This design was run with modified .lib files in place of the original ASAP7 PDK's. Gate delays, capacitances and power were changed (see the excerpt below), so these are not the results of the original ASAP7. The PDK's .lef, .gds and wire RC files are unchanged.

## config.mk

```make
export PLATFORM = asap7
export DESIGN_NAME = regfile_write_arbiter
export DESIGN_NICKNAME = d
export VERILOG_FILES = /design/src/rtl/regfile_write_arbiter.sv
export SDC_FILE = /design/constraint.sdc
export NUM_CORES = 1
export LEC_CHECK = 0
export BUFFER_PORTS_ARGS = -buffer_cell BUFx2_ASAP7_75t_R
export CORE_ASPECT_RATIO = 2
export CORE_MARGIN = 1.5
export CORE_UTILIZATION = 47
export CORNER = TC
export DETAILED_ROUTE_END_ITERATION = 10
export PLACE_DENSITY = 0.79
export RECOVER_POWER = 100
export SYNTH_ARGS = -nofsm -noshare
export SYNTH_HDL_FRONTEND = slang
export SYNTH_SLANG_ARGS = --single-unit
export TC_NLDM_LIB_FILES = /design/modified/asap7sc7p5t_AO_RVT_TT_nldm_211120.lib /design/modified/asap7sc7p5t_INVBUF_RVT_TT_nldm_220122.lib /design/modified/asap7sc7p5t_OA_RVT_TT_nldm_211120.lib /design/modified/asap7sc7p5t_SIMPLE_RVT_TT_nldm_211120.lib /design/modified/asap7sc7p5t_SEQ_RVT_TT_nldm_220123.lib
```

## constraint.sdc

```tcl
# times in ps, capacitances in fF
create_clock -name clk -period 180 [get_ports clk]
set_clock_uncertainty 5 [all_clocks]
set_input_delay 9 -clock clk [delete_from_list [all_inputs] [get_ports clk]]
set_output_delay 9 -clock clk [all_outputs]
set_load 1 [all_outputs]
```

## src/rtl/regfile_write_arbiter.sv

```systemverilog
// Arbitrates the single register-file write port between ALU writeback and load return.
// Loads win by default; a saturating starvation counter forces an ALU win after STARVE_LIMIT losses.
module regfile_write_arbiter #(
  parameter int unsigned DATA_WIDTH   = 32,
  parameter int unsigned ADDR_WIDTH   = 5,
  parameter int unsigned STARVE_LIMIT = 3
) (
  input  logic                  clk,
  input  logic                  reset,
  input  logic                  clk_enable,
  input  logic                  alu_valid,
  output logic                  alu_ready,
  input  logic [ADDR_WIDTH-1:0] alu_addr,
  input  logic [DATA_WIDTH-1:0] alu_data,
  input  logic                  mem_valid,
  output logic                  mem_ready,
  input  logic [ADDR_WIDTH-1:0] mem_addr,
  input  logic [DATA_WIDTH-1:0] mem_data,
  output logic                  rf_write_enable,
  output logic [ADDR_WIDTH-1:0] rf_write_address,
  output logic [DATA_WIDTH-1:0] rf_write_data,
  output logic [1:0]            grant_src
);

  localparam logic [3:0] LIMIT      = 4'(STARVE_LIMIT);
  localparam logic [1:0] GRANT_NONE = 2'b00;
  localparam logic [1:0] GRANT_ALU  = 2'b01;
  localparam logic [1:0] GRANT_MEM  = 2'b10;

  logic [3:0] starve_cnt;
  logic       alu_turn;
  logic       active;

  assign alu_turn = (starve_cnt == LIMIT);
  assign active   = reset & clk_enable;

  // Readies depend only on enable, reset, both valids and the starve counter.
  always_comb begin
    alu_ready = 1'b0;
    mem_ready = 1'b0;
    if (active) begin
      if (alu_valid && mem_valid) begin
        alu_ready = alu_turn;
        mem_ready = !alu_turn;
      end else begin
        alu_ready = alu_valid;
        mem_ready = mem_valid;
      end
    end
  end

  always_ff @(posedge clk or negedge reset) begin
    if (!reset) begin
      starve_cnt <= '0;
    end else if (clk_enable) begin
      if (alu_valid && !alu_ready) begin
        if (starve_cnt != LIMIT) starve_cnt <= starve_cnt + 4'd1;
      end else begin
        starve_cnt <= '0;
      end
    end
  end

  // A write to register 0 is consumed as a grant but never strobed into the file.
  always_ff @(posedge clk or negedge reset) begin
    if (!reset) begin
      rf_write_enable  <= 1'b0;
      rf_write_address <= '0;
      rf_write_data    <= '0;
      grant_src        <= GRANT_NONE;
    end else if (alu_ready) begin
      rf_write_enable  <= (alu_addr != '0);
      rf_write_address <= alu_addr;
      rf_write_data    <= alu_data;
      grant_src        <= GRANT_ALU;
    end else if (mem_ready) begin
      rf_write_enable  <= (mem_addr != '0);
      rf_write_address <= mem_addr;
      rf_write_data    <= mem_data;
      grant_src        <= GRANT_MEM;
    end else begin
      rf_write_enable  <= 1'b0;
      grant_src        <= GRANT_NONE;
    end
  end

endmodule

```

## asap7_excerpts/config.mk

```make
# Excerpt of asap7/config.mk
# A value set with ?= is a default, which the design's own settings replace.
export DONT_USE_CELLS          = *x1p*_ASAP7* *xp*_ASAP7*
export DONT_USE_CELLS          += SDF* ICG*
export IO_PLACER_H             ?= M4
export IO_PLACER_V             ?= M5
export PLACE_DENSITY ?= 0.60
export MIN_ROUTING_LAYER       ?= M2
export MIN_CLK_ROUTING_LAYER   ?= M4
export MAX_ROUTING_LAYER       ?= M7
```

## asap7_excerpts/tech.lef

```lef
# Excerpt of asap7/lef/asap7_tech_1x_201209.lef
LAYER M1
  TYPE ROUTING ;
  DIRECTION VERTICAL ;
  PITCH 0.036 ;
  WIDTH 0.018 ;
END M1
LAYER M2
  TYPE ROUTING ;
  DIRECTION HORIZONTAL ;
  WIDTH 0.018 ;
  PITCH 0.045 0.036 ;
END M2
LAYER M3
  TYPE ROUTING ;
  DIRECTION VERTICAL ;
  PITCH 0.036 ;
  WIDTH 0.018 ;
END M3
LAYER M4
  TYPE ROUTING ;
  DIRECTION HORIZONTAL ;
  PITCH 0.048 ;
  WIDTH 0.024 ;
END M4
LAYER M5
  TYPE ROUTING ;
  DIRECTION VERTICAL ;
  PITCH 0.048 ;
  WIDTH 0.024 ;
END M5
LAYER M6
  TYPE ROUTING ;
  DIRECTION HORIZONTAL ;
  PITCH 0.064 ;
  WIDTH 0.032 ;
END M6
LAYER M7
  TYPE ROUTING ;
  DIRECTION VERTICAL ;
  PITCH 0.064 ;
  WIDTH 0.032 ;
  TYPE ROUTING ;
  DIRECTION VERTICAL ;
END M7
# Excerpt of asap7/lef/asap7sc7p5t_28_R_1x_220121a.lef
SITE asap7sc7p5t
  CLASS CORE ;
  SIZE 0.054 BY 0.270 ;
END asap7sc7p5t
```

## asap7_excerpts/setRC.tcl

```tcl
# Excerpt of asap7/setRC.tcl
# kohm/um and fF/um, for estimates until the routed wires are extracted.
set_layer_rc -layer M2 -resistance 4.62311E-02 -capacitance 1.84542E-01
set_layer_rc -layer M3 -resistance 3.63251E-02 -capacitance 1.53955E-01
set_layer_rc -layer M4 -resistance 2.03083E-02 -capacitance 1.89434E-01
set_layer_rc -layer M5 -resistance 1.93005E-02 -capacitance 1.71593E-01
set_layer_rc -layer M6 -resistance 1.18619E-02 -capacitance 1.76146E-01
set_layer_rc -layer M7 -resistance 1.25311E-02 -capacitance 1.47030E-01
set_wire_rc -signal -resistance 3.23151E-02 -capacitance 1.73323E-01
set_wire_rc -clock -resistance 5.13971E-02 -capacitance 1.44549E-01
```

## asap7_excerpts/modified/cells.lib

```liberty
/* modified .lib: these are not the original PDK's values */
/* Excerpt of the modified library that the flow read. Cells: for some kinds of gate, the type with
   the most total area after synthesis of the first run. Some cells of the worst setup path after
   layout of the first run are included. Some of that path's arcs have their delay table, with only
   the index points near the path's slews and loads. Further tables are examples, with their first
   few index points only. All files have the units and conditions of the first. Other cells,
   attributes and tables are omitted. */
/* /design/modified/asap7sc7p5t_AO_RVT_TT_nldm_211120.lib (modified) */
library (asap7sc7p5t_AO_RVT_TT_nldm_211120) {
  delay_model : table_lookup;
  capacitive_load_unit (1,ff);
  leakage_power_unit : "1pW";
  time_unit : "1ps";
  voltage_unit : "1V";
  nom_voltage : 0.7;
  lu_table_template (delay_template_7x7_x1) {
    variable_1 : input_net_transition;
    variable_2 : total_output_net_capacitance;
  }
  cell (AO21x1_ASAP7_75t_R) {
    area : 0.08748;
    leakage_power () {
      value : 149.24;
    }
    pin (Y) {
      direction : output;
      function : "(A1 * A2) + (B)";
      timing () {
        related_pin : "A1";
        timing_sense : positive_unate;
        timing_type : combinational;
        cell_rise (delay_template_7x7_x1) {
          index_1 ("5, 10, 20");
          index_2 ("0.72, 1.44");
          values ( \
            "21.0356, 25.1644", \
            "22.4334, 26.5601", \
            "25.0009, 29.132" \
          );
        }
      }
    }
    pin (A1) {
      direction : input;
      capacitance : 0.372537;
      rise_capacitance : 0.372537;
      fall_capacitance : 0.366811;
    }
    pin (A2) {
      direction : input;
      capacitance : 0.381913;
      rise_capacitance : 0.381913;
      fall_capacitance : 0.381639;
    }
    pin (B) {
      direction : input;
      capacitance : 0.382394;
      rise_capacitance : 0.378222;
      fall_capacitance : 0.382394;
    }
  }
}
/* /design/modified/asap7sc7p5t_INVBUF_RVT_TT_nldm_220122.lib (modified) */
library (asap7sc7p5t_INVBUF_RVT_TT_nldm_211120) {
  lu_table_template (delay_template_7x7_x1) {
    variable_1 : input_net_transition;
    variable_2 : total_output_net_capacitance;
  }
  cell (BUFx3_ASAP7_75t_R) {
    area : 0.08748;
    pin (Y) {
      direction : output;
      function : "A";
      timing () {
        related_pin : "A";
        timing_sense : positive_unate;
        timing_type : combinational;
        cell_fall (delay_template_7x7_x1) {
          index_1 ("10, 20");
          index_2 ("1.44, 2.88");
          values ( \
            "18.5162, 20.7721", \
            "22.2427, 24.4788" \
          );
        }
      }
    }
    pin (A) {
      direction : input;
      capacitance : 0.434417;
      rise_capacitance : 0.434417;
      fall_capacitance : 0.434401;
    }
  }
  cell (BUFx6f_ASAP7_75t_R) {
    area : 0.1458;
    leakage_power () {
      value : 822.637;
    }
    pin (Y) {
      direction : output;
      function : "A";
    }
    pin (A) {
      direction : input;
      capacitance : 0.82998;
      rise_capacitance : 0.829166;
      fall_capacitance : 0.82998;
    }
  }
  cell (INVx1_ASAP7_75t_R) {
    area : 0.04374;
    leakage_power () {
      value : 79.8077;
    }
    pin (Y) {
      direction : output;
      function : "!A";
      timing () {
        related_pin : "A";
        timing_sense : negative_unate;
        timing_type : combinational;
        cell_rise (delay_template_7x7_x1) {
          index_1 ("5, 10, 20");
          index_2 ("0.72, 1.44");
          values ( \
            "6.90715, 9.84125", \
            "8.69936, 11.6159", \
            "11.5932, 15.2686" \
          );
        }
      }
    }
    pin (A) {
      direction : input;
      capacitance : 0.557935;
      rise_capacitance : 0.557935;
      fall_capacitance : 0.557682;
    }
  }
}
/* /design/modified/asap7sc7p5t_OA_RVT_TT_nldm_211120.lib (modified) */
library (asap7sc7p5t_OA_RVT_TT_nldm_211120) {
  lu_table_template (delay_template_7x7_x1) {
    variable_1 : input_net_transition;
    variable_2 : total_output_net_capacitance;
  }
  power_lut_template (power_template_7x7_x1) {
    variable_1 : input_transition_time;
    variable_2 : total_output_net_capacitance;
  }
  cell (OA211x2_ASAP7_75t_R) {
    area : 0.11664;
    leakage_power () {
      value : 312.139;
    }
    pin (Y) {
      direction : output;
      function : "(A1 * B * C) + (A2 * B * C)";
      timing () {
        related_pin : "A1";
        timing_sense : positive_unate;
        timing_type : combinational;
        cell_rise (delay_template_7x7_x1) {
          index_1 ("5, 10");
          index_2 ("1.44, 2.88");
          values ( \
            "19.0159, 22.0422", \
            "20.0344, 23.0645" \
          );
        }
      }
      internal_power () {
        related_pin : "C";
        when : "(!A1 * A2 * B)";
        rise_power (power_template_7x7_x1) {
          index_1 ("5, 10, 20");
          index_2 ("1.44, 2.88, 5.76");
          values ( \
            "0.0948745, 0.0979909, 0.101973", \
            "0.0938808, 0.0970674, 0.101323", \
            "0.0931731, 0.0961152, 0.100115" \
          );
        }
      }
    }
    pin (A1) {
      direction : input;
      capacitance : 0.331903;
      rise_capacitance : 0.328524;
      fall_capacitance : 0.331903;
    }
    pin (A2) {
      direction : input;
      capacitance : 0.351497;
      rise_capacitance : 0.351323;
      fall_capacitance : 0.351497;
    }
    pin (B) {
      direction : input;
      capacitance : 0.267792;
      rise_capacitance : 0.267792;
      fall_capacitance : 0.263533;
    }
    pin (C) {
      direction : input;
      capacitance : 0.275029;
      rise_capacitance : 0.275029;
      fall_capacitance : 0.269182;
    }
  }
}
/* /design/modified/asap7sc7p5t_SIMPLE_RVT_TT_nldm_211120.lib (modified) */
library (asap7sc7p5t_SIMPLE_RVT_TT_nldm_211120) {
  lu_table_template (delay_template_7x7_x1) {
    variable_1 : input_net_transition;
    variable_2 : total_output_net_capacitance;
  }
  power_lut_template (power_template_7x7_x1) {
    variable_1 : input_transition_time;
    variable_2 : total_output_net_capacitance;
  }
  cell (AND3x1_ASAP7_75t_R) {
    area : 0.08748;
    pin (Y) {
      direction : output;
      function : "(A * B * C)";
      timing () {
        related_pin : "A";
        timing_sense : positive_unate;
        timing_type : combinational;
        cell_fall (delay_template_7x7_x1) {
          index_1 ("10, 20");
          index_2 ("1.44, 2.88");
          values ( \
            "16.4592, 20.845", \
            "19.4644, 23.8679" \
          );
        }
      }
    }
    pin (A) {
      direction : input;
      capacitance : 0.513087;
      rise_capacitance : 0.512519;
      fall_capacitance : 0.513087;
    }
    pin (B) {
      direction : input;
      capacitance : 0.481123;
      rise_capacitance : 0.481123;
      fall_capacitance : 0.470758;
    }
    pin (C) {
      direction : input;
      capacitance : 0.480492;
      rise_capacitance : 0.480492;
      fall_capacitance : 0.469171;
    }
  }
  cell (AND4x1_ASAP7_75t_R) {
    area : 0.10206;
    leakage_power () {
      value : 108.711;
    }
    pin (Y) {
      direction : output;
      function : "(A * B * C * D)";
    }
    pin (A) {
      direction : input;
      capacitance : 0.517319;
      rise_capacitance : 0.516313;
      fall_capacitance : 0.517319;
    }
    pin (B) {
      direction : input;
      capacitance : 0.480693;
      rise_capacitance : 0.480693;
      fall_capacitance : 0.470817;
    }
    pin (C) {
      direction : input;
      capacitance : 0.477894;
      rise_capacitance : 0.477894;
      fall_capacitance : 0.466398;
    }
    pin (D) {
      direction : input;
      capacitance : 0.493968;
      rise_capacitance : 0.493968;
      fall_capacitance : 0.482678;
    }
  }
  cell (NAND2x1_ASAP7_75t_R) {
    area : 0.08748;
    leakage_power () {
      value : 103.096;
    }
    pin (Y) {
      direction : output;
      function : "(!A) + (!B)";
      timing () {
        related_pin : "A";
        timing_sense : negative_unate;
        timing_type : combinational;
        cell_rise (delay_template_7x7_x1) {
          index_1 ("5, 10");
          index_2 ("0.72, 1.44, 2.88");
          values ( \
            "8.61299, 11.0733, 15.8719", \
            "10.0368, 12.5778, 17.3604" \
          );
        }
      }
    }
    pin (A) {
      direction : input;
      capacitance : 0.950576;
      rise_capacitance : 0.950576;
      fall_capacitance : 0.915812;
    }
    pin (B) {
      direction : input;
      capacitance : 0.950718;
      rise_capacitance : 0.949289;
      fall_capacitance : 0.950718;
    }
  }
  cell (NOR2x1_ASAP7_75t_R) {
    area : 0.08748;
    leakage_power () {
      value : 159.202;
    }
    pin (Y) {
      direction : output;
      function : "(!A * !B)";
      timing () {
        related_pin : "A";
        timing_sense : negative_unate;
        timing_type : combinational;
        cell_rise (delay_template_7x7_x1) {
          index_1 ("5, 10");
          index_2 ("0.72, 1.44, 2.88");
          values ( \
            "9.11622, 11.872, 17.301", \
            "10.5931, 13.3707, 18.8279" \
          );
        }
      }
    }
    pin (A) {
      direction : input;
      capacitance : 0.710966;
      rise_capacitance : 0.684258;
      fall_capacitance : 0.710966;
    }
    pin (B) {
      direction : input;
      capacitance : 0.722198;
      rise_capacitance : 0.722198;
      fall_capacitance : 0.720444;
    }
  }
  cell (OR2x2_ASAP7_75t_R) {
    area : 0.08748;
    pin (Y) {
      direction : output;
      function : "(A) + (B)";
      timing () {
        related_pin : "A";
        timing_sense : positive_unate;
        timing_type : combinational;
        cell_fall (delay_template_7x7_x1) {
          index_1 ("20, 40, 80");
          index_2 ("1.44, 2.88");
          values ( \
            "20.9974, 23.6351", \
            "24.576, 27.236", \
            "29.8203, 32.6375" \
          );
        }
      }
    }
    pin (A) {
      direction : input;
      capacitance : 0.385105;
      rise_capacitance : 0.376548;
      fall_capacitance : 0.385105;
    }
    pin (B) {
      direction : input;
      capacitance : 0.395781;
      rise_capacitance : 0.395781;
      fall_capacitance : 0.394865;
    }
  }
  cell (OR3x1_ASAP7_75t_R) {
    area : 0.08748;
    pin (Y) {
      direction : output;
      function : "(A) + (B) + (C)";
      timing () {
        related_pin : "B";
        timing_sense : positive_unate;
        timing_type : combinational;
        cell_fall (delay_template_7x7_x1) {
          index_1 ("5, 10");
          index_2 ("1.44, 2.88");
          values ( \
            "23.8925, 28.4492", \
            "24.7603, 29.3324" \
          );
        }
      }
    }
    pin (A) {
      direction : input;
      capacitance : 0.449547;
      rise_capacitance : 0.449547;
      fall_capacitance : 0.447953;
    }
    pin (B) {
      direction : input;
      capacitance : 0.420327;
      rise_capacitance : 0.411725;
      fall_capacitance : 0.420327;
    }
    pin (C) {
      direction : input;
      capacitance : 0.420544;
      rise_capacitance : 0.411139;
      fall_capacitance : 0.420544;
    }
  }
  cell (OR4x1_ASAP7_75t_R) {
    area : 0.10206;
    leakage_power () {
      value : 133.24;
    }
    pin (Y) {
      direction : output;
      function : "(A) + (B) + (C) + (D)";
      internal_power () {
        related_pin : "D";
        rise_power (power_template_7x7_x1) {
          index_1 ("5, 10");
          index_2 ("0.72, 1.44");
          values ( \
            "0.080804, 0.0841285", \
            "0.0782211, 0.0813869" \
          );
        }
      }
    }
    pin (A) {
      direction : input;
      capacitance : 0.453093;
      rise_capacitance : 0.453093;
      fall_capacitance : 0.450298;
    }
    pin (B) {
      direction : input;
      capacitance : 0.41941;
      rise_capacitance : 0.411216;
      fall_capacitance : 0.41941;
    }
    pin (C) {
      direction : input;
      capacitance : 0.416311;
      rise_capacitance : 0.408142;
      fall_capacitance : 0.416311;
    }
    pin (D) {
      direction : input;
      capacitance : 0.431096;
      rise_capacitance : 0.421642;
      fall_capacitance : 0.431096;
    }
  }
  cell (TIEHIx1_ASAP7_75t_R) {
    area : 0.04374;
    leakage_power () {
      value : 1.29771;
    }
    pin (H) {
      direction : output;
      function : "1";
    }
  }
}
/* /design/modified/asap7sc7p5t_SEQ_RVT_TT_nldm_220123.lib (modified) */
library (asap7sc7p5t_SEQ_RVT_TT_nldm_220123) {
  lu_table_template (delay_template_7x7) {
    variable_1 : input_net_transition;
    variable_2 : total_output_net_capacitance;
  }
  power_lut_template (passive_power_template_7x1) {
    variable_1 : input_transition_time;
  }
  cell (DFFASRHQNx1_ASAP7_75t_R) {
    area : 0.37908;
    leakage_power () {
      value : 375.122;
    }
    pin (QN) {
      direction : output;
      function : "IQN";
      timing () {
        related_pin : "CLK";
        timing_sense : non_unate;
        timing_type : rising_edge;
        cell_fall (delay_template_7x7) {
          index_1 ("20, 40");
          index_2 ("0.72, 1.44, 2.88");
          values ( \
            "39.5958, 43.6197, 49.8913", \
            "43.4998, 47.5285, 53.802" \
          );
        }
      }
    }
    pin (CLK) {
      direction : input;
      capacitance : 0.351803;
      rise_capacitance : 0.351803;
      fall_capacitance : 0.350433;
      internal_power () {
        when : "(!D * !RESETN * !SETN * !QN)";
        rise_power (passive_power_template_7x1) {
          index_1 ("5, 10, 20");
          values ( \
            "0.160208, 0.158465, 0.155537" \
          );
        }
      }
    }
    pin (D) {
      direction : input;
      capacitance : 0.426876;
      rise_capacitance : 0.426876;
      fall_capacitance : 0.424654;
    }
    pin (RESETN) {
      direction : input;
      capacitance : 0.56224;
      rise_capacitance : 0.56224;
      fall_capacitance : 0.560366;
    }
    pin (SETN) {
      direction : input;
      capacitance : 0.820382;
      rise_capacitance : 0.818702;
      fall_capacitance : 0.820382;
    }
    ff (IQN,IQNN) {
      clear : "!SETN";
      clocked_on : "CLK";
      next_state : "!D";
      preset : "!RESETN";
    }
  }
}
```

Results with the modified .lib:
The excerpt's cells in the synthesized netlist of the first run
Cells by type: DFFASRHQNx1 (count 44, total area 16.680 sq um); OA211x2 (count 42, total area 4.899 sq um); OR4x1 (count 38, total area 3.878 sq um); NAND2x1 (count 39, total area 3.412 sq um); OR2x2 (count 38, total area 3.324 sq um); BUFx6f (count 21, total area 3.062 sq um); BUFx3 (count 28, total area 2.449 sq um); INVx1 (count 44, total area 1.925 sq um); NOR2x1 (count 3, total area 0.262 sq um); OR3x1 (count 3, total area 0.262 sq um); AND4x1 (count 2, total area 0.204 sq um); AO21x1 (count 2, total area 0.175 sq um); AND3x1 (count 1, total area 0.087 sq um); TIEHIx1 (count 1, total area 0.044 sq um); other types (12) (count 30, total area 3.018 sq um); total (count 336, total area 43.682 sq um).

Slew, load and delay along the final worst setup path of the first run
With extracted wires. A load is pins plus wire; the timer also models wire resistance, so a delay can differ from the table's value at that load.

Path kind: register to output. Clock arrival at the launching flip-flop: 55.0 ps.

Arcs: DFFASRHQNx1 (arc CLK->QN, edge in and out rise->fall, wire delay to the input 0.0 ps, input slew 22.8 ps, fanout 2, output load 1.69 fF, arc delay 45.2 ps); OR2x2 (arc A->Y, edge in and out fall->fall, wire delay to the input 0.1 ps, input slew 20.6 ps, fanout 3, output load 1.47 fF, arc delay 21.1 ps); OR3x1 (arc B->Y, edge in and out fall->fall, wire delay to the input 0.1 ps, input slew 8.7 ps, fanout 2, output load 1.60 fF, arc delay 25.0 ps); AND3x1 (arc A->Y, edge in and out fall->fall, wire delay to the input 0.1 ps, input slew 14.3 ps, fanout 2, output load 1.60 fF, arc delay 18.1 ps); BUFx3 (arc A->Y, edge in and out fall->fall, wire delay to the input 0.3 ps, input slew 12.9 ps, fanout 1, output load 1.21 fF, arc delay 19.2 ps).

Data arrival time: 184.5 ps. Data required time: 166.0 ps. Slack: -18.5 ps.

Results with the modified .lib:
==> metrics, run 1 <==
gr usage total=0.0869; Pins Over Slew Limit=0; Syn. warnings=1; vias in the first global route=3812; Tot Pwr=0.000623 W; drt pass-1 iters=3; Sequential Area=between 15 and 20 sq um; most common flop cell mapped by yosys=DFFASRHQNx1; Synth Area per Inst=0.130 sq um; area delta synth->final=41.5%; internal reg-to-reg setup slack=-18 ps; DR vias/cell=5.96; first-pass GRT wire length=1830 microns; drt total wl=roughly 1200 microns; largest net degree at the start of global routing=31; biggest area consumer among synthesized cells=DFFASRHQNx1; non-filler cells, final=651; wire length on M2=~360 microns; failing checks=setup timing; synthesized instance count=336; die area=163 sq um; max_slew headroom=0.712; placed cells=552; Nets=629; Row Count=50; Die X=approximately 10 microns; Reg clk slew, reported paths=23 ps; Multi-input gate area=18.1 sq um; CTS root buffer=BUFx4; total global routing overflow=0; # setup viols final=42; Residual DRC=0; RSZ-0062 raised after global routing=yes; synth top area cells=DFFASRHQNx1 (38%), OA211x2 (11%), OR4x1 (8.9%); sequential cell area fraction in the yosys report=0.382; Yosys reg bits=44; crit path max fanout=3; Port Buf Inserts=120; kind of critical path=reg2out; Max Root-Sink Buffers=2; power per cell area=10100 mW/mm^2; Filler Cells Inserted=~470; Routed Antenna Nets=0; wire length per cell=around 1.8 microns; # IOs=121; Fin. Hold Viols=0; Synth top cells by count=DFFASRHQNx1 (44), INVx1 (44), OA211x2 (42); Slew @ Worst Pin=92.0 ps; final RePlAce weighted congestion=approximately 0.53; Initial Utilization=0.476; Via Count=3881; leakage power=83.2 nW; WP data arrival=185 ps; H-tree lvl count=2; max-cap violation count=0; Layout Cell Area excl Fill=61.8 sq um; max frequency=about 5000 MHz; setup ws final=-18.5 ps; outcome=finished with violations; placement-stage cell area=roughly 53 sq um; Die H=16.6 microns; final hold slack=2.93 ps; M4 WL=between 90 and 100 microns; drt first-iter violations=49; fraction of layout cells with a size suffix above 1=0.592; post-layout util=0.673; CP startpoint kind=flip-flop; Detail Placement HPWL=841 microns; routed wl M3=636 microns; CTS Buf Count=5; CTS tree=done; clock sinks=44; Max VDD drop=0.00332 V; area share of the largest cell type after synthesis=0.382; Req. time, crit path=about 170 ps; Post-synth ARST share=1.00; Yosys cell types=26; Hold Path Class=in2reg; Final period util=1.10; worst-skew pair later-pin latency=around 55 ps; antenna cell count=0; Mapped Area=43.7 sq um; core area=about 92 sq um; CP endpoint kind=output pin; crit path time final=198 ps
## critical path, cell delays in order (launching register included)
cell and delay (ps):
DFFASRHQNx1 45, OR2x2 21, OR3x1 25, AND3x1 18, BUFx3 19
## power breakdown
group	internal, W	total [W]	switching (W)
clock network	0.0000392	0.000119	0.0000803
registers	0.000190	0.000228	0.0000377
logic	0.000149	0.000275	0.000126
total	0.000379	0.000623	0.000244
## layout make-up
class	instances	share of cell area
timing repair buffer	230	0.315
clock buffer	6	0.00944
inverter	45	0.0321
multi-input combinational	180	0.293
tap	100	0.0472
tie	44	0.0311
sequential	44	0.270
clock inverter	2	0.00212
## cell usage in the layout, fill, tap and decap left out, drive strengths merged, types with 3 or more instances in the layout
cell type / count
OA211: 42
NAND2: 39
BUF: 236
OR2: 38
AND2: 3
TIEHI: 44
DFFASRHQN: 44
NOR2: 3
INV: 47
OR3: 3
OR4: 38
## through the flow
stage          TNS [ps]  worst slack [ps]
2_1_floorplan      -221             -6.50
3_3_place_gp          0              1.07
3_5_place_dp      -11.5             -1.27
4_1_cts            -347             -20.4
5_1_grt            -806             -26.7
6_report           -583             -18.5
## registers in the layout, indices dropped and copies added, names as in the netlist
| signal | cells |
|---|---|
| rf_write_address | 5 |
| starve_cnt | 4 |
| rf_write_data | 32 |
| rf_write_enable | 1 |
| grant_src | 2 |
## timing repair
item | in CTS | in global routing
endpoints found under the hold margin | 87 | 1
hold buffers | 83 | 1
pin swaps | 3 | 17
setup buffers | 3 | 1
setup endpoints to repair | 24 | 42
gates cloned | 3 | 1
resized for setup | 15 | 5
## layer usage
layer	vias up	global-route usage	share of wire
M1	1462	-	-
M2	2046	0.153	0.30
M3	284	0.194	0.53
M4	87	0.0235	0.082
M5	2	0.0497	0.084
M6	0	0	0
M7	-	0	0
## final timing paths
check | start | endpoint | cells after the start
min in group asynchronous | reset | starve_cnt[3] | 4
min reg2reg | rf_write_data[13] | rf_write_data[13] | 2
max in group asynchronous | reset | rf_write_data[23] | 4
max reg2reg | starve_cnt[0] | rf_write_data[28] | 6
min | alu_data[25] | rf_write_data[25] | 4
max | starve_cnt[0] | mem_ready | 4
## kinds of logic after synthesis
group / count (synthesis) / synth area share
simple gates: 130 / 0.278
buf+inv: 111 / 0.205
compound gates: 50 / 0.134
flops: 44 / 0.382
other cells: 1 / 0.00100
Note: power is estimated with default switching activity, not from simulation.
==> run 2, diff against run 1 <==
Settings changed: CORE_MARGIN 1.5 to not set, SKIP_CTS_REPAIR_TIMING set to 1.
Results with the modified .lib:
==> run 2 against run 1 <==
  * Die area decreased by 16%
  * Sequential power about the same
  * The flow still finishes with violations (setup timing)
  * Flip-flop and latch count unchanged
  * Largest power group unchanged
  * Via count decreased by 2.7%
  * Global-route usage decreased by 0.45 points
  * Register-to-register slack about the same
  * Non-clock buffer count decreased by 1
  * Core utilization decreased by 0.20 points
  * Critical endpoint is now alu_ready
==> metrics, run 2 (synthesis gave the netlist of run 1 again) <==
M2 GRT Util=0.171 (+0.0176); Final period util=1.19 (+0.0893); drt total wl=1060 microns (-11%); Detail Placement HPWL=713 microns (-15%); # setup viols final=36 (-14%); Die H=15.6 microns (-6.0%); power per cell area=9990 mW/mm^2 (-0.92%); drt first-iter violations=75 (+53%); final hold slack=2.75 ps (-0.181 ps); CP startpoint kind=flip-flop; Req. time, crit path=166 ps (about the same); Die X=8.82 microns (-10%); final RePlAce weighted congestion=0.545 (+2.3%); failing checks=setup timing; Fin. Hold Viols=0 (unchanged); Min-Delay Startpoint=alu_valid; first-pass GRT wire length=1470 microns (-20%); Global Route M4 Usage=0.0436 (+0.0201); busiest layer in global routing=M2; antenna cell count=0 (unchanged); DR vias/cell=5.81 (-2.6%); Max VDD drop=0.00307 V (-7.7%); top flop regs=rf_write_data: 32 flops, rf_write_address: 5 flops, starve_cnt: 4 flops; Reg2Reg Launch Point=starve_cnt[0]; H-tree lvl count=2 (unchanged); area delta synth->final=40.0%; Initial Utilization=0.479 (+0.00380); CTS Buf Count=5 (unchanged); worst-skew pair later-pin latency=55 ps (about the same); max_slew headroom=0.711 (-0.00179); commonest cells after routing, fill and taps aside=BUFx2 (207), INVx1 (44), DFFASRHQNx1 (44), TIEHIx1 (44), OA211x2 (42); max reg flops=32 (unchanged); Routed Antenna Nets=0 (unchanged); max-cap violation count=0 (unchanged); Residual DRC=0 (unchanged); vias in the first global route=3276 (-14%); Max Root-Sink Buffers=2 (unchanged); post-layout util=0.671 (-0.00198); max frequency=4660 MHz (-7.5%); Port Buf Inserts=120 (unchanged); # IOs=121 (unchanged); WP data arrival=201 ps (+16 ps); total global routing overflow=0 (unchanged); fraction of layout cells with a size suffix above 1=0.591 (-0.000742); Reg clk slew, reported paths=22 ps (about the same); Crit. Startpoint=starve_cnt[0]; M3 usage=0.160 (-0.0342); gr usage total=0.0824 (-0.00448); crit path time final=215 ps (+16.1 ps); CTS root buffer=BUFx4; largest net degree at the start of global routing=32 (+3.2%); clock sinks=44 (unchanged); CTS tree=done; wire length per cell=1.62 microns (-11%); drt pass-1 iters=3 (unchanged); setup ws final=-34.6 ps (-16.1 ps); outcome=finished with violations; commonest non-fill, non-tap cell in the layout=BUFx2; CP endpoint kind=output pin; Via Count=3775 (-2.7%); RSZ-0062 raised after global routing=yes; Nets=628 (-0.16%); Top reg by flops=rf_write_data; die area=138 sq um (-16%); Row Count=50 (unchanged); crit path max fanout=8 (+5); Hold Path Class=in2reg; Pins Over Slew Limit=0 (unchanged); Slew @ Worst Pin=92.6 ps (+0.574 ps); kind of critical path=reg2out; core area=91.1 sq um (-0.79%); leakage power=81.6 nW (-2.0%)
run 2: final cells by class:
cell class,count,area [sq um]
tie cells,44,1.92
well taps,100,2.92
clock buffers,8,0.773
fillers,465,30.0
flip-flops and latches,44,16.7
multi-input cells,180,18.1
inverters,45,1.98
repair buffers,229,18.7
run 2: layer usage:
metal | part of all wire | routed length [microns] | vias up
M6 | 0 | 0 | 0
M5 | 0.047 | 50 | 0
M1 | - | - | 1460
M3 | 0.50 | 526 | 316
M4 | 0.13 | 139 | 47
M2 | 0.32 | 338 | 1952
M7 | 0 | 0 | -
run 2: critical path, stage by stage (launching register included):
cell and delay (ps):
DFFASRHQNx1 48, OR2x2 22, OA21x2 22, NOR3x2 14, BUFx6f 22, BUFx6f 16
run 2: through the flow:
stage          std cells  setup TNS (ps)  worst slack, ps  total power [W]  cell area [sq um]
2_1_floorplan        379            -221            -6.50         0.000424               45.7
4_1_cts              558           -87.5            -48.8         0.000579               53.5
3_5_place_dp         550          -0.331           -0.331         0.000459               52.7
3_3_place_gp         550               0             3.06         0.000456               52.7
6_report             650            -354            -34.6         0.000611               61.1
5_1_grt              650            -501            -42.1         0.000641               61.1
run 2: where the power goes:
part           switching [W]  leakage [nW]  internal [W]  total (W)
Sequential         0.0000372          10.4      0.000191   0.000228
Clock              0.0000732          1.75     0.0000470   0.000120
Combinational       0.000122          69.4      0.000141   0.000262
run 2: path summary, 6_finish.rpt:
check,endpoint,slack (ps),depth (start not counted)
worst max-delay path,alu_ready,-35,5
worst min-delay path,rf_write_enable,3,3
worst max register to register,rf_write_data[3],-17,6
worst min register to register,rf_write_data[3],56,2
max in group asynchronous,rf_write_data[31],90,5
min in group asynchronous,starve_cnt[0],6,4
==> run 3, diff against run 2 <==
Settings changed: PLACE_DENSITY 0.79 to 0.76.
Clock period 180 ps to 270 ps, I/O delays scaled along.
Results with the modified .lib:
==> run 3 against run 2 <==
  * Critical endpoint unchanged
  * Sequential power decreased by 33%
  * First-iteration DRC count decreased by 13%
  * Final cell count decreased by 2.8%
  * Global-route usage decreased by 0.19 points
  * Worst hold slack improved by 0.43 ps
  * Core utilization decreased by 3.3 points
  * Register-to-register slack improved by 61 ps
  * The run now ends clean
  * Worst setup slack improved by 50 ps
  * Count of clock-buffer cells in the layout decreased by 2
  * Flip-flop and latch count unchanged
  * Critical path depth unchanged
==> metrics, run 3 (synthesis gave the netlist of run 1 again) <==
Reg clk slew, reported paths=22 ps (about the same); Initial Utilization=0.479 (unchanged); Req. time, crit path=252 ps (+85 ps); sequential share of power=0.381 (+0.008); antenna cell count=0 (unchanged); vias in the first global route=2978 (-9.1%); Max Root-Sink Buffers=2 (unchanged); Residual DRC=0 (unchanged); worst-skew pair later-pin latency=54 ps (about the same); Die H=15.6 microns (unchanged); Top reg by flops=rf_write_data; WP data arrival=236 ps (+35 ps); Slowest-stage cell, CP=DFFASRHQNx1; Row Count=50 (unchanged); Pins Over Slew Limit=0 (unchanged); drt first-iter violations=65 (-13%); non-filler cells, final=632 (-2.8%); total global routing overflow=0 (unchanged); crit path time final=about 250 ps; Via Count=3588 (-5.0%); fraction of layout cells with a size suffix above 1=0.575 (-0.0157); Fin. Hold Viols=0 (unchanged); Cell Chain, Critical Path=NAND2x1 > OA21x2 > NOR3x1 > BUFx6f > BUFx2; max_slew headroom=0.498 (-0.213); # setup viols final=0 (-100%); setup ws final=15.5 ps (+50.1 ps); switching part of the total=0.388 (+0.00764); leakage power=70.7 nW (-13%); gr usage total=0.0805 (-0.00192); switching pwr=0.000156 W (-33%); largest net degree at the start of global routing=47 (+47%); core area=91.1 sq um (unchanged); RSZ-0062 raised after global routing=no; worst slack, placed=46.8 ps (+47.1 ps); wire length on M2=338 microns (unchanged); die area=138 sq um (unchanged); Filler Cells Inserted=518 (+11%); commonest cells after routing, fill and taps aside=BUFx2 (203), INVx1 (44), DFFASRHQNx1 (44), TIEHIx1 (44), OA211x2 (42); Die X=8.82 microns (unchanged); wire length per cell=1.58 microns (-2.9%); drt pass-1 iters=3 (unchanged); max-cap violation count=0 (unchanged); # IOs=121 (unchanged); CTS root buffer=BUFx4; CP peak stage delay=51 ps (+3 ps); Hold Path Class=in2reg; Final period util=0.943; Clock Power Share=0.198 (about the same); drt total wl=996 microns (-5.6%); DR vias/cell=5.68 (-2.2%); max frequency=3930 MHz; Routed Antenna Nets=0 (unchanged); commonest non-fill, non-tap cell in the layout=BUFx2; H-tree lvl count=2 (unchanged); Slew @ Worst Pin=161 ps (+68.1 ps); Crit. Startpoint=starve_cnt[3]; max reg flops=32 (unchanged); clock sinks=44 (unchanged); Setup TNS Final=0 ps (+354 ps); Comb power frac=0.421 (-0.009); Max VDD drop=0.00245 V (-20%); power per cell area=6920 mW/mm^2 (-31%); placed cells=541 (-1.6%); first-pass GRT wire length=1430 microns (-2.9%); area delta synth->final=33.0%; CP endpoint kind=output pin; crit path max fanout=22 (+14); Min-Delay Startpoint=alu_valid; M4 WL=132 microns (-5.0%); Int Pwr=0.000246 W (-35%); routed wl M3=478 microns (-9.1%); outcome=finished, final reports clean; Nets=610 (-2.9%); final RePlAce weighted congestion=0.534 (-2.0%); Reg2Reg Launch Point=starve_cnt[3]; Port Buf Inserts=120 (unchanged); CTS Buf Count=5 (unchanged); top flop regs=rf_write_data: 32 flops, rf_write_address: 5 flops, starve_cnt: 4 flops; Detail Placement HPWL=679 microns (-4.7%); CP startpoint kind=flip-flop; kind of critical path=reg2out; CTS tree=done
-- run 3: cell count changes in the layout (fill, tap and decap cells not counted), moves of 2 or more --
cell     previous run  this run
BUFx6f             20         6
BUFx2             207       203
BUFx12f             3         0
INVx2               1         3
OA21x2              2         4
-- run 3: power groups by stage --
stage                     registers (W)  clock network [W]  logic (W)
final                          0.000153          0.0000796   0.000169
after global routing           0.000156          0.0000855   0.000182
after CTS                      0.000153          0.0000803   0.000139
after detailed placement       0.000155                  0   0.000139
after global placement         0.000155                  0   0.000137
after floorplan                0.000152                  0   0.000130
-- run 3: final cells by class --
cell class	instances	area (sq um)	area share
clock inverters	2	0.117	0.00201
well taps	100	2.92	0.0502
tie cells	44	1.92	0.0331
repair buffers	209	15.7	0.270
flip-flops and latches	44	16.7	0.287
clock buffers	6	0.627	0.0108
multi-input cells	182	18.2	0.313
inverters	45	1.98	0.0341
-- run 3: through the flow --
step	util	hold WS, ps	area, sq um	total power, W
after floorplan	-	-6.10	45.6	0.000282
final	0.638	3.17	58.1	0.000402
after CTS	0.572	-21.4	52.2	0.000373
after global placement	0.564	39.2	51.4	0.000293
after global routing	0.638	1.87	58.1	0.000423
after detailed placement	0.564	38.7	51.4	0.000294
-- run 3: worst paths after layout --
kind / to / slack [ps] / cells after the start
worst max-delay path: alu_ready / 16 / 5
worst min-delay path: starve_cnt[3] / 3 / 3
max in group asynchronous: rf_write_address[4] / 195 / 3
worst min register to register: starve_cnt[1] / 48 / 1
min in group asynchronous: rf_write_enable / 36 / 3
worst max register to register: rf_write_data[31] / 44 / 6
-- run 3: routing by layer --
metal | share of wire | vias up | GRT usage
M1 | - | 1429 | -
M2 | 0.34 | 1834 | 0.175
M3 | 0.48 | 280 | 0.146
M4 | 0.13 | 45 | 0.0424
M5 | 0.047 | 0 | 0.0359
M6 | 0 | 0 | 0
M7 | 0 | - | 0
-- run 3: critical path, delay by kind of cell, from the launching register on --
kind,cells,cell delay (ps)
buffers and inverters,2,52
AO/OA/AOI/OAI,1,31
flip-flops,1,51
AND/OR/NAND/NOR,2,45
